**config.mk**
```make
export PLATFORM = asap7
export DESIGN_NAME = video_sync_decoder
export DESIGN_NICKNAME = d
export VERILOG_FILES = /design/src/rtl/video_sync_decoder.sv
export SDC_FILE = /design/constraint.sdc
export NUM_CORES = 1
export LEC_CHECK = 0
export BUFFER_PORTS_ARGS = -buffer_cell BUFx2_ASAP7_75t_R
export CAP_MARGIN = 30
export CORE_ASPECT_RATIO = 1.25
export CORE_MARGIN = 0.5
export CORE_UTILIZATION = 56
export CORNER = BC
export CTS_BUF_LIST = BUFx8_ASAP7_75t_R
export CTS_CLUSTER_SIZE = 10
export DETAILED_ROUTE_END_ITERATION = 6
export PLACE_DENSITY = 0.77
export SLEW_MARGIN = 10
export SYNTH_ARGS = -nofsm -noshare
export SYNTH_HDL_FRONTEND = slang
export SYNTH_SLANG_ARGS = --single-unit
```
**constraint.sdc**
```tcl
# times in ps, capacitances in fF
create_clock -name clk -period 300 [get_ports clk]
set_input_delay 60 -clock clk [delete_from_list [all_inputs] [get_ports clk]]
set_output_delay 60 -clock clk [all_outputs]
set_load 5 [all_outputs]
```
**src/rtl/video_sync_decoder.sv**
```systemverilog
// Video sync decoder: measures hsync/vsync timing, locks onto a stable raster
// and reports each active pixel with its (hpos, vpos) two clocks after the pins.
module video_sync_decoder #(
    parameter int H_OFFSET = 46,
    parameter int V_OFFSET = 8,
    parameter int H_ACTIVE = 256,
    parameter int V_ACTIVE = 240
) (
    input  logic       clk,
    input  logic       reset,
    input  logic       hsync,
    input  logic       vsync,
    input  logic [2:0] rgb,
    output logic [2:0] pixel,
    output logic [8:0] hpos,
    output logic [8:0] vpos,
    output logic       pixel_valid,
    output logic       frame_start,
    output logic       locked,
    output logic [9:0] line_len,
    output logic [9:0] frame_lines
);

    typedef enum logic [1:0] {UNLOCKED, ACQUIRE, LOCKED} lock_state_e;

    localparam logic [10:0] H_LO    = 11'(H_OFFSET);
    localparam logic [10:0] H_HI    = 11'(H_OFFSET + H_ACTIVE);
    localparam logic [10:0] V_LO    = 11'(V_OFFSET);
    localparam logic [10:0] V_HI    = 11'(V_OFFSET + V_ACTIVE);
    localparam logic [9:0]  H_OFF10 = 10'(H_OFFSET);
    localparam logic [9:0]  V_OFF10 = 10'(V_OFFSET);

    // stage 1
    logic       hs1_q, vs1_q, hs_prev_q, vs_prev_q;
    logic [2:0] rgb1_q;
    logic       hs_rise, vs_rise;

    // counters and measurements
    logic [9:0] hcount_q, hcount_d, vcount_q, vcount_d;
    logic [9:0] line_len_q, line_len_d, frame_lines_q, frame_lines_d;

    // lock tracking
    lock_state_e state_q, state_d;
    logic [9:0]  ref_len_q, ref_len_d, ref_lines_q, ref_lines_d;
    logic        all_match_q, all_match_d;
    logic        first_q, first_d;
    logic        len_mismatch;

    // stage 2
    logic       valid_d;
    logic [2:0] pixel_q;
    logic [8:0] hpos_q, vpos_q;
    logic       pixel_valid_q, frame_start_q;

    assign hs_rise = hs1_q & ~hs_prev_q;
    assign vs_rise = vs1_q & ~vs_prev_q;

    // Stage 1: register the pins and keep the previous sync levels for edge detection
    always_ff @(posedge clk) begin
        if (reset) begin
            hs1_q     <= 1'b0;
            vs1_q     <= 1'b0;
            hs_prev_q <= 1'b0;
            vs_prev_q <= 1'b0;
            rgb1_q    <= '0;
        end else begin
            hs1_q     <= hsync;
            vs1_q     <= vsync;
            hs_prev_q <= hs1_q;
            vs_prev_q <= vs1_q;
            rgb1_q    <= rgb;
        end
    end

    // Counter next values; hcount_d/vcount_d are the position of the stage-1 pixel
    always_comb begin
        hcount_d      = (hcount_q == '1) ? hcount_q : hcount_q + 10'd1;
        vcount_d      = vcount_q;
        line_len_d    = line_len_q;
        frame_lines_d = frame_lines_q;
        if (hs_rise) begin
            hcount_d   = '0;
            line_len_d = hcount_q + 10'd1;
            if (vcount_q != '1) vcount_d = vcount_q + 10'd1;
        end
        if (vs_rise) begin
            vcount_d      = '0;
            frame_lines_d = vcount_q;
        end
    end

    assign len_mismatch = hs_rise && !first_q && (line_len_d != ref_len_q);

    // Lock FSM next state and reference bookkeeping
    always_comb begin
        state_d     = state_q;
        ref_len_d   = ref_len_q;
        ref_lines_d = ref_lines_q;
        all_match_d = all_match_q & ~len_mismatch;
        first_d     = first_q & ~hs_rise;
        case (state_q)
            UNLOCKED: begin
                if (vs_rise) begin
                    state_d     = ACQUIRE;
                    ref_len_d   = '0;
                    ref_lines_d = '0;
                    all_match_d = 1'b1;
                end
            end
            ACQUIRE: begin
                if (vs_rise) begin
                    if (all_match_d && (vcount_q == ref_lines_q)) begin
                        state_d = LOCKED;
                    end else begin
                        ref_len_d   = line_len_d;
                        ref_lines_d = vcount_q;
                    end
                    all_match_d = 1'b1;
                end
            end
            LOCKED: begin
                if (len_mismatch || (vs_rise && (vcount_q != ref_lines_q))) begin
                    state_d = UNLOCKED;
                    first_d = 1'b1;
                end
            end
            default: state_d = UNLOCKED;
        endcase
        // a stalled hsync overrides every other transition
        if (hcount_q == '1) begin
            state_d = UNLOCKED;
            first_d = 1'b1;
        end
    end

    // Counter, measurement and lock state registers
    always_ff @(posedge clk) begin
        if (reset) begin
            hcount_q      <= '0;
            vcount_q      <= '0;
            line_len_q    <= '0;
            frame_lines_q <= '0;
            state_q       <= UNLOCKED;
            ref_len_q     <= '0;
            ref_lines_q   <= '0;
            all_match_q   <= 1'b0;
            first_q       <= 1'b1;
        end else begin
            hcount_q      <= hcount_d;
            vcount_q      <= vcount_d;
            line_len_q    <= line_len_d;
            frame_lines_q <= frame_lines_d;
            state_q       <= state_d;
            ref_len_q     <= ref_len_d;
            ref_lines_q   <= ref_lines_d;
            all_match_q   <= all_match_d;
            first_q       <= first_d;
        end
    end

    // Active-area decode uses the next lock state so pixel_valid and locked fall together
    always_comb begin
        valid_d = (state_d == LOCKED)
               && ({1'b0, hcount_d} >= H_LO) && ({1'b0, hcount_d} < H_HI)
               && ({1'b0, vcount_d} >= V_LO) && ({1'b0, vcount_d} < V_HI);
    end

    // Stage 2: output pixel and position; position holds outside the active area
    always_ff @(posedge clk) begin
        if (reset) begin
            pixel_q       <= '0;
            hpos_q        <= '0;
            vpos_q        <= '0;
            pixel_valid_q <= 1'b0;
            frame_start_q <= 1'b0;
        end else begin
            pixel_q       <= valid_d ? rgb1_q : 3'd0;
            pixel_valid_q <= valid_d;
            frame_start_q <= valid_d && (hcount_d == H_OFF10) && (vcount_d == V_OFF10);
            if (valid_d) begin
                hpos_q <= 9'(hcount_d - H_OFF10);
                vpos_q <= 9'(vcount_d - V_OFF10);
            end
        end
    end

    assign pixel       = pixel_q;
    assign hpos        = hpos_q;
    assign vpos        = vpos_q;
    assign pixel_valid = pixel_valid_q;
    assign frame_start = frame_start_q;
    assign locked      = (state_q == LOCKED);
    assign line_len    = line_len_q;
    assign frame_lines = frame_lines_q;

endmodule

```
==> impl_metrics.toml, run 1 <==
[logic_synthesis]
synth.avg_cell_area_um2 = 0.126
ys_ff_latch = 94
netlist_instances = 602
synth_area_um2 = 75.6
ys_types = 42
synth_warnings = 1
synth_seq_area_share = 0.363
syn-num-nets = 609

[final_layout]
fill_cells = 680
multi_input_area_um2 = 41.1
utilization = 0.696
design_area_um2 = 91.2
fin_nets = 728
seqCellArea_um2 = 27.4
drive_above_1_share = 0.461
mostFrequentLayoutCells = "94 x DFFHQNx1, 91 x BUFx3, 73 x NOR2x1, 68 x INVx1, 51 x BUFx2"
final_common_cell = "DFFHQNx1"
syn2layout_area_growth_pct = 20.6
diodes = 0

[sta]
worst_slack_ps = -6.10
slew_headroom = 0.698
timing.final.crit_share = 1.02
hold_slack_ps = 27.4
worstMarginPinSlew_ps = 96.7
fin_crit_ps = 306
finalHoldViolCount = 0
finalSetupViolations = 38
fin_skew_ps = 3.33
rsz0062_at_grt = "true"
fmax_mhz = 3270
slew_viol_final = 0

[floorplanning]
ios = 51
start_util = 0.578
die_h_um = 14.0
core_area_um2 = 131
dieArea_um2 = 159
die_w_um = 11.4
num_rows = 47

[setup_path]
cp_data_required_time_ps = 335
critPathLaunch = "hcount_q[3]"
cp-end-kind = "flop"
start_kind = "flop"
r2r-start = "hcount_q[3]"
critPathMostFrequentCell = "AO221x1"
slowest_stage = "DFFHQNx1"
crit_path_max_incr_delay_ps = 45
crit_chain = "OR5x1 > OR3x2 > XNOR2x2 > NAND2x1 > AO221x1 > AO221x1 > OA211x2 > BUFx6f > NOR3x2 > BUFx4f > AND3x1"
crit_path_max_fanout = 6
critPathKind = "reg -> reg"
worst-path-buf-inv = 2
crit_family = "simple AND/OR/NAND/NOR gates"
worstPathArrival_ps = 341

[min_path]
holdCritPathClass = "in -> reg"
min_from = "rgb[1]"

[pwr]
internal_power_mw = 0.693
peakVddDrop_mv = 4.41
clkPwrFrac = 0.364
power.switching_mw = 0.267
totalPowerFinal_mw = 0.959
seq_power_share = 0.510
powerDensity_nw_per_um2 = 10500
sw_frac_of_total = 0.278
comb_power_share = 0.126
leakage_nw = 69.2

[clocking]
clkLatencyLatePin_ps = 43
clockBufferDepth = 2
clockRootBuffer = "BUFx8"
cts_hold_buf = 0
htreeDepth = 3
numCtsBuffers = 9
cts_sinks = 94
clkTransAtPathRegs_ps = 16
tritoncts = "done"

[place]
io_buffers = 50
dp_hpwl_mm = 1.11
gp_congestion = 0.562
pre_cts_ws_ps = -9.82
place_area_um2 = 86.0

[run_status]
status = "finished with violations"
violations = "negative setup slack"

[route]
ant_nets = 0
viasPerCell = 7.02
dr_total_vias = 5760
route.detailed.drc = 0
drtPass1Iterations = 3
drt-total-wl_mm = 1.54
first_iter_violations = 117
wl_per_cell_um = 1.88

[job]
maxCapViolCount = 0

[global_route]
first_global_vias = 5364
grt_pass1_wl_mm = 2.43
grt_use_total = 0.119
grt_max_degree = 56
grt_overflow = 0
-- cells by family after synthesis --
family | count (synthesis) | synth area share
simple gates | 222 | 0.284
compound gates | 138 | 0.195
buf+inv | 119 | 0.0966
flops | 94 | 0.363
xor+xnor | 29 | 0.0615
-- flip-flops by register name, summed over array words and instances (netlist names), 2 cells and up --
register	flops
vpos	9
hcount_q	10
pixel	3
ref_lines_q	10
ref_len_q	10
rgb1_q	3
frame_lines	10
line_len	10
state_q	2
hpos	9
vcount_q	10
-- final timing paths --
check	cells after the start	endpoint	slack (ps)
max	11	pixel[2]	-6
min	2	rgb1_q[1]	27
max reg2reg	11	pixel[2]	-6
min reg2reg	1	vs_prev_q	37
-- power by group through the flow --
stage / clock, mW / combinational, mW / sequential [mW]
floorplan: 0 / 0.0919 / 0.504
global placement: 0 / 0.116 / 0.505
detailed placement: 0 / 0.116 / 0.505
CTS: 0.350 / 0.117 / 0.489
global route: 0.363 / 0.126 / 0.489
finish: 0.350 / 0.121 / 0.489
-- synth_stat cells --
master / number / share of area
NAND2x1: 18 / 0.021
INVx2: 2 / 0.0015
AND4x2: 2 / 0.0031
BUFx4f: 1 / 0.0015
AND4x1: 4 / 0.0054
BUFx3: 8 / 0.0093
AO222x2: 1 / 0.0023
OAI21x1: 10 / 0.015
OR3x1: 14 / 0.016
OA211x2: 44 / 0.068
INVx1: 67 / 0.039
NOR2x1: 73 / 0.084
AO32x1: 3 / 0.0046
BUFx12f: 1 / 0.0035
BUFx5: 1 / 0.0015
OAI22x1: 1 / 0.0019
BUFx6f: 3 / 0.0058
OR5x1: 4 / 0.0062
AND2x2: 30 / 0.035
OR2x2: 11 / 0.013
OR4x1: 16 / 0.022
BUFx2: 36 / 0.035
OA21x2: 19 / 0.026
OR5x2: 1 / 0.0017
XNOR2x2: 13 / 0.028
AO221x1: 5 / 0.0096
AO21x1: 48 / 0.056
NOR3x2: 1 / 0.0039
OR3x4: 2 / 0.0035
OR4x2: 12 / 0.019
XOR2x2: 16 / 0.034
AO22x1: 1 / 0.0017
AO22x2: 1 / 0.0019
NOR3x1: 8 / 0.017
OR3x2: 3 / 0.0041
AND2x4: 2 / 0.0039
AND3x1: 17 / 0.020
NAND3x1: 1 / 0.0021
AND5x1: 3 / 0.0046
AOI211x1: 1 / 0.0023
AOI21x1: 4 / 0.0062
DFFHQNx1: 94 / 0.36
-- through the flow --
step,cells,TNS (ps)
floorplan,602,-165
global placement,782,-51.8
detailed placement,782,-161
CTS,803,-10.4
global route,820,-294
finish,820,-113
-- area by class of cell --
| cell class | count | area share |
|---|---|---|
| Clock buffer | 9 | 0.0173 |
| Clock inverter | 7 | 0.0125 |
| Inverter | 69 | 0.0334 |
| Multi-Input combinational cell | 389 | 0.451 |
| Sequential cell | 94 | 0.301 |
| Tap cell | 94 | 0.0301 |
| Timing Repair Buffer | 158 | 0.155 |
-- what timing repair did --
action	CTS	global route
resized for setup	2	9
setup buffers	5	14
cloned	0	3
endpoints found under the setup margin	26	46
pin swaps	4	26
-- per-layer routing --
metal  GRT usage  vias to the layer above  wire [um]
M7             0                        -          0
M4        0.0217                       53        137
M5        0.0313                        0         38
M1             -                     2270          -
M2         0.258                     3116        532
M6             0                        0          0
M3         0.262                      321        835
Power figures use the tool's default switching activity.
==> run 2: changes to the inputs <==
ABC_AREA = 0   (was default)
CORE_MARGIN = 2   (was 0.5)
==> run 2 against run 1 <==
Net effect:
- sequential power about the same
- hold slack better by 0.77 ps
- sequential share of layout area up 0.19 points
- the flow still finishes with violations (negative setup slack)
- final cell count down 0.61%
- fmax up 0.33%
- clock skew down 0.52 ps
- non-clock buffer count down 5
==> impl_metrics.toml, run 2 (synthesized netlist as in run 1, its figures left out) <==
[run_status]
status = "finished with violations"
violations = "negative setup slack"

[floorplanning]
die_w_um = 14.4
ios = 51
start_util = 0.578
dieArea_um2 = 245
die_h_um = 17.0
core_area_um2 = 131
num_rows = 47

[sta]
timing.final.crit_share = 1.02
fmax_mhz = 3280
slew_headroom = 0.615
rsz0062_at_grt = "true"
hold_slack_ps = 28.1
slew_viol_final = 0
finalHoldViolCount = 0
worstMarginPinSlew_ps = 123
finalSetupViolations = 18
fin_skew_ps = 2.82
fin_crit_ps = 305
worst_slack_ps = -5.08

[pwr]
power.switching_mw = 0.263
leakage_nw = 67.9
seq_power_share = 0.512
peakVddDrop_mv = 4.91
comb_power_share = 0.127
clkPwrFrac = 0.361
sw_frac_of_total = 0.275
internal_power_mw = 0.693
totalPowerFinal_mw = 0.956
powerDensity_nw_per_um2 = 10600

[setup_path]
cp-end-kind = "flop"
r2r_cells = 14
crit_path_max_fanout = 8
critPathKind = "reg -> reg"
start_kind = "flop"
worstPathArrival_ps = 341
cp_data_required_time_ps = 335
r2r-start = "hcount_q[0]"
r2r_end = "hpos[6]"
reg2reg_slack_ps = -5

[place]
gp_congestion = 0.558
pre_cts_ws_ps = -11.0
place_area_um2 = 86.6
dpl.cell_count = 789
io_buffers = 50
dp_hpwl_mm = 1.26

[route]
viasPerCell = 7.02
wl_m2_um = 560
drt-total-wl_mm = 1.66
m3WireLength_um = 915
first_iter_violations = 112
wl_m4_um = 133
route.detailed.drc = 0
drtPass1Iterations = 4
dr_total_vias = 5720
wl_per_cell_um = 2.03
ant_nets = 0

[global_route]
grt_max_degree = 44
first_global_vias = 5373
grt_overflow = 0
grt_pass1_wl_mm = 2.58
grt_use_total = 0.0800

[final_layout]
design_area_um2 = 90.6
multi_input_area_um2 = 41.0
finalNonFillerCells = 815
fill_cells = 678
seqCellArea_um2 = 27.4
mostFrequentLayoutCells = "94 x DFFHQNx1, 88 x BUFx3, 73 x NOR2x1, 68 x INVx1, 51 x BUFx2"
syn2layout_area_growth_pct = 19.8
final_common_cell = "DFFHQNx1"
drive_above_1_share = 0.456
fin_nets = 723
diodes = 0

[clocking]
clockBufferDepth = 2
clockRootBuffer = "BUFx8"
tritoncts = "done"
htreeDepth = 3
clkLatencyLatePin_ps = 42
numCtsBuffers = 9
cts_sinks = 94
clkTransAtPathRegs_ps = 15

[min_path]
holdPathEnd = "rgb1_q[1]"
min_from = "rgb[1]"
hold_path_depth = 2
holdCritPathClass = "in -> reg"

[job]
maxCapViolCount = 0
[run 2: through the flow]
step / util / TNS, ps
after CTS: 0.688 / -8.89
after floorplan: - / -165
final: 0.692 / -49.1
after global placement: 0.662 / -46.7
after global routing: 0.692 / -260
after detailed placement: 0.662 / -151
[run 2: layout make-up]
type                    count  area share
multi-input cells         389       0.453
clock inverters             7      0.0146
well taps                  94      0.0303
flip-flops and latches     94       0.303
inverters                  69      0.0336
clock buffers               9      0.0174
repair buffers            153       0.149
[run 2: repair_timing]
item,4_1_cts,5_1_grt
hold buffers,0,0
resized for setup,5,1
pin swaps,6,11
endpoints found under the setup margin,29,45
gates cloned,1,1
setup buffers,3,5
[run 2: power by group through the flow]
| stage | registers (mW) | clock network (mW) | logic, mW |
|---|---|---|---|
| floorplan | 0.504 | 0 | 0.0919 |
| global placement | 0.505 | 0 | 0.116 |
| detailed placement | 0.506 | 0 | 0.117 |
| CTS | 0.490 | 0.347 | 0.119 |
| global route | 0.490 | 0.359 | 0.127 |
| finish | 0.490 | 0.345 | 0.122 |
[run 2: per-layer routing]
metal | track usage | up-vias | part of all wire
M6 | 0 | 0 | 0
M5 | 0.0200 | 0 | 0.028
M1 | - | 2260 | -
M2 | 0.159 | 3067 | 0.34
M4 | 0.0148 | 59 | 0.080
M7 | 0 | - | 0
M3 | 0.188 | 334 | 0.55
[run 2: worst max-delay path by stage]
stage                start    endpoint  slack (ps)
2_1_floorplan  vcount_q[2]     hpos[7]         -15
3_3_place_gp   hcount_q[1]     hpos[3]          -5
3_5_place_dp   hcount_q[0]  state_q[0]         -11
4_1_cts        hcount_q[0]     hpos[1]          -2
5_1_grt        hcount_q[0]     hpos[6]         -11
6_report       hcount_q[0]     hpos[6]          -5
[run 2: critical path, stage by stage (launching register included)]
cell	delay, ps
DFFHQNx1	49
BUFx3	20
XNOR2x2	26
BUFx3	13
OR3x1	24
AO221x1	25
AO21x2	22
NAND2x1	12
OA21x2	17
OR4x1	16
BUFx6f	17
NOR3x2	12
BUFx6f	20
BUFx6f	14
OAI21x1	8
==> run 3: changes to the inputs <==
RECOVER_POWER = 100   (was default)
==> run 3 against run 2 <==
Net effect:
- the flow still finishes with violations (negative setup slack)
- flip-flop and latch count is the same
- first-iteration DRC count is the same
- sequential power is essentially flat
- clock power is essentially flat
- worst setup slack is essentially flat
- register-to-register slack is essentially flat
- utilization is essentially flat
- routed wire length is the same
- clock skew shrank 0.12 ps
- non-clock buffer count is the same
- clock-buffer cell count is the same
- largest power group unchanged
==> impl_metrics.toml, run 3 (synthesized netlist as in run 1, its figures left out) <==
[setup_path]
worstPathArrival_ps = 341
worst-path-buf-inv = 5
cp_data_required_time_ps = 335
crit_path_max_fanout = 8
r2r_cells = 14
crit_family = "buffers and inverters"
cp-end-kind = "flop"
cp_num_cells = 14
start_kind = "flop"
critPathMostFrequentCell = "BUFx6f"
crit_chain = "BUFx3 > XNOR2x2 > BUFx3 > OR3x1 > AO221x1 > AO21x2 > NAND2x1 > OA21x2 > OR4x1 > BUFx6f > NOR3x2 > BUFx6f > BUFx6f > OAI21x1"
slowest_stage = "DFFHQNx1"
crit_path_max_incr_delay_ps = 49
critPathKind = "reg -> reg"

[route]
viasPerCell = 7.02
first_iter_violations = 112
dr_total_vias = 5718
route.detailed.drc = 0
drtPass1Iterations = 4
wl_per_cell_um = 2.03
ant_nets = 0
drt-total-wl_mm = 1.66

[sta]
timing.final.crit_share = 1.02
slew_headroom = 0.615
tns_ps = -49.2
fmax_mhz = 3280
worst_slack_ps = -5.12
rsz0062_at_grt = "true"
slew_viol_final = 0
fin_skew_ps = 2.69
finalSetupViolations = 18
worstMarginPinSlew_ps = 123
finalHoldViolCount = 0
fin_crit_ps = 305

[place]
gp_congestion = 0.558
place_area_um2 = 86.6
io_buffers = 50
dp_hpwl_mm = 1.26

[min_path]
hold_path_depth = 2
holdCritPathClass = "in -> reg"

[pwr]
leakage_nw = 67.8
powerDensity_nw_per_um2 = 10600
peakVddDrop_mv = 4.91

[floorplanning]
die_w_um = 14.4
die_h_um = 17.0
start_util = 0.578
ios = 51
core_area_um2 = 131
num_rows = 47
dieArea_um2 = 245

[clocking]
clkLatencyLatePin_ps = 42
numCtsBuffers = 9
htreeDepth = 3
tritoncts = "done"
clockBufferDepth = 2
clockRootBuffer = "BUFx8"
clkTransAtPathRegs_ps = 15
cts_sinks = 94
cts_hold_buf = 0

[final_layout]
design_area_um2 = 90.6
fill_cells = 679
seqCellArea_um2 = 27.4
mostFrequentLayoutCells = "94 x DFFHQNx1, 87 x BUFx3, 73 x NOR2x1, 68 x INVx1, 52 x BUFx2"
final_common_cell = "DFFHQNx1"
multi_input_area_um2 = 41.0
syn2layout_area_growth_pct = 19.8
diodes = 0
drive_above_1_share = 0.456
fin_nets = 723

[run_status]
violations = "negative setup slack"
status = "finished with violations"

[global_route]
first_global_vias = 5373
grt_pass1_wl_mm = 2.58
grt_max_degree = 44
grt_use_total = 0.0800
grt_overflow = 0

[job]
maxCapViolCount = 0
## run 3: routing by layer
metal	vias up	GRT usage	routed length (um)
M4	59	0.0148	136
M1	2260	-	-
M5	0	0.0200	46
M7	-	0	0
M6	0	0	0
M2	3053	0.159	555
M3	346	0.188	917
## run 3: worst paths after layout
check / end / slack (ps) / startpoint
max: hpos[6] / -5 / hcount_q[0]
min: rgb1_q[1] / 28 / rgb[1]
max reg2reg: hpos[6] / -5 / hcount_q[0]
min reg2reg: vpos[8] / 37 / vpos[8]
## run 3: final cells by class
class | count | area share
well taps | 94 | 0.0303
inverters | 69 | 0.0336
flip-flops and latches | 94 | 0.303
multi-input cells | 389 | 0.453
clock inverters | 7 | 0.0147
clock buffers | 9 | 0.0174
repair buffers | 153 | 0.148
## run 3: through the flow
stage                util  power (mW)  hold slack [ps]  cells  setup slack (ps)
finish              0.692       0.956             28.1    815             -5.12
detailed placement  0.662       0.623             36.5    789             -11.0
global placement    0.662       0.622             35.6    789             -5.06
CTS                 0.688       0.956             27.5    809             -2.19
floorplan               -       0.596             34.8    602             -14.6
global route        0.692       0.975             26.7    815             -11.1
## run 3: worst reg2reg max path, stage by stage (launching register included)
cell and delay (ps):
DFFHQNx1 49, BUFx3 20, XNOR2x2 26, BUFx3 14, OR3x1 24, AO221x1 25, AO21x2 22, NAND2x1 12
OA21x2 17, OR4x1 16, BUFx6f 17, NOR3x2 12, BUFx6f 20, BUFx6f 15, OAI21x1 8
## run 3: what timing repair did
item	4_1_cts	5_1_grt
pin swaps	6	11
resized for setup	5	1
setup buffers	3	5
gates cloned	1	1
setup endpoints to repair	29	45
## run 3: report_power, final
part           switching (mW)  internal, mW
logic                  0.0660        0.0557
clock network           0.191         0.154
registers             0.00639         0.483
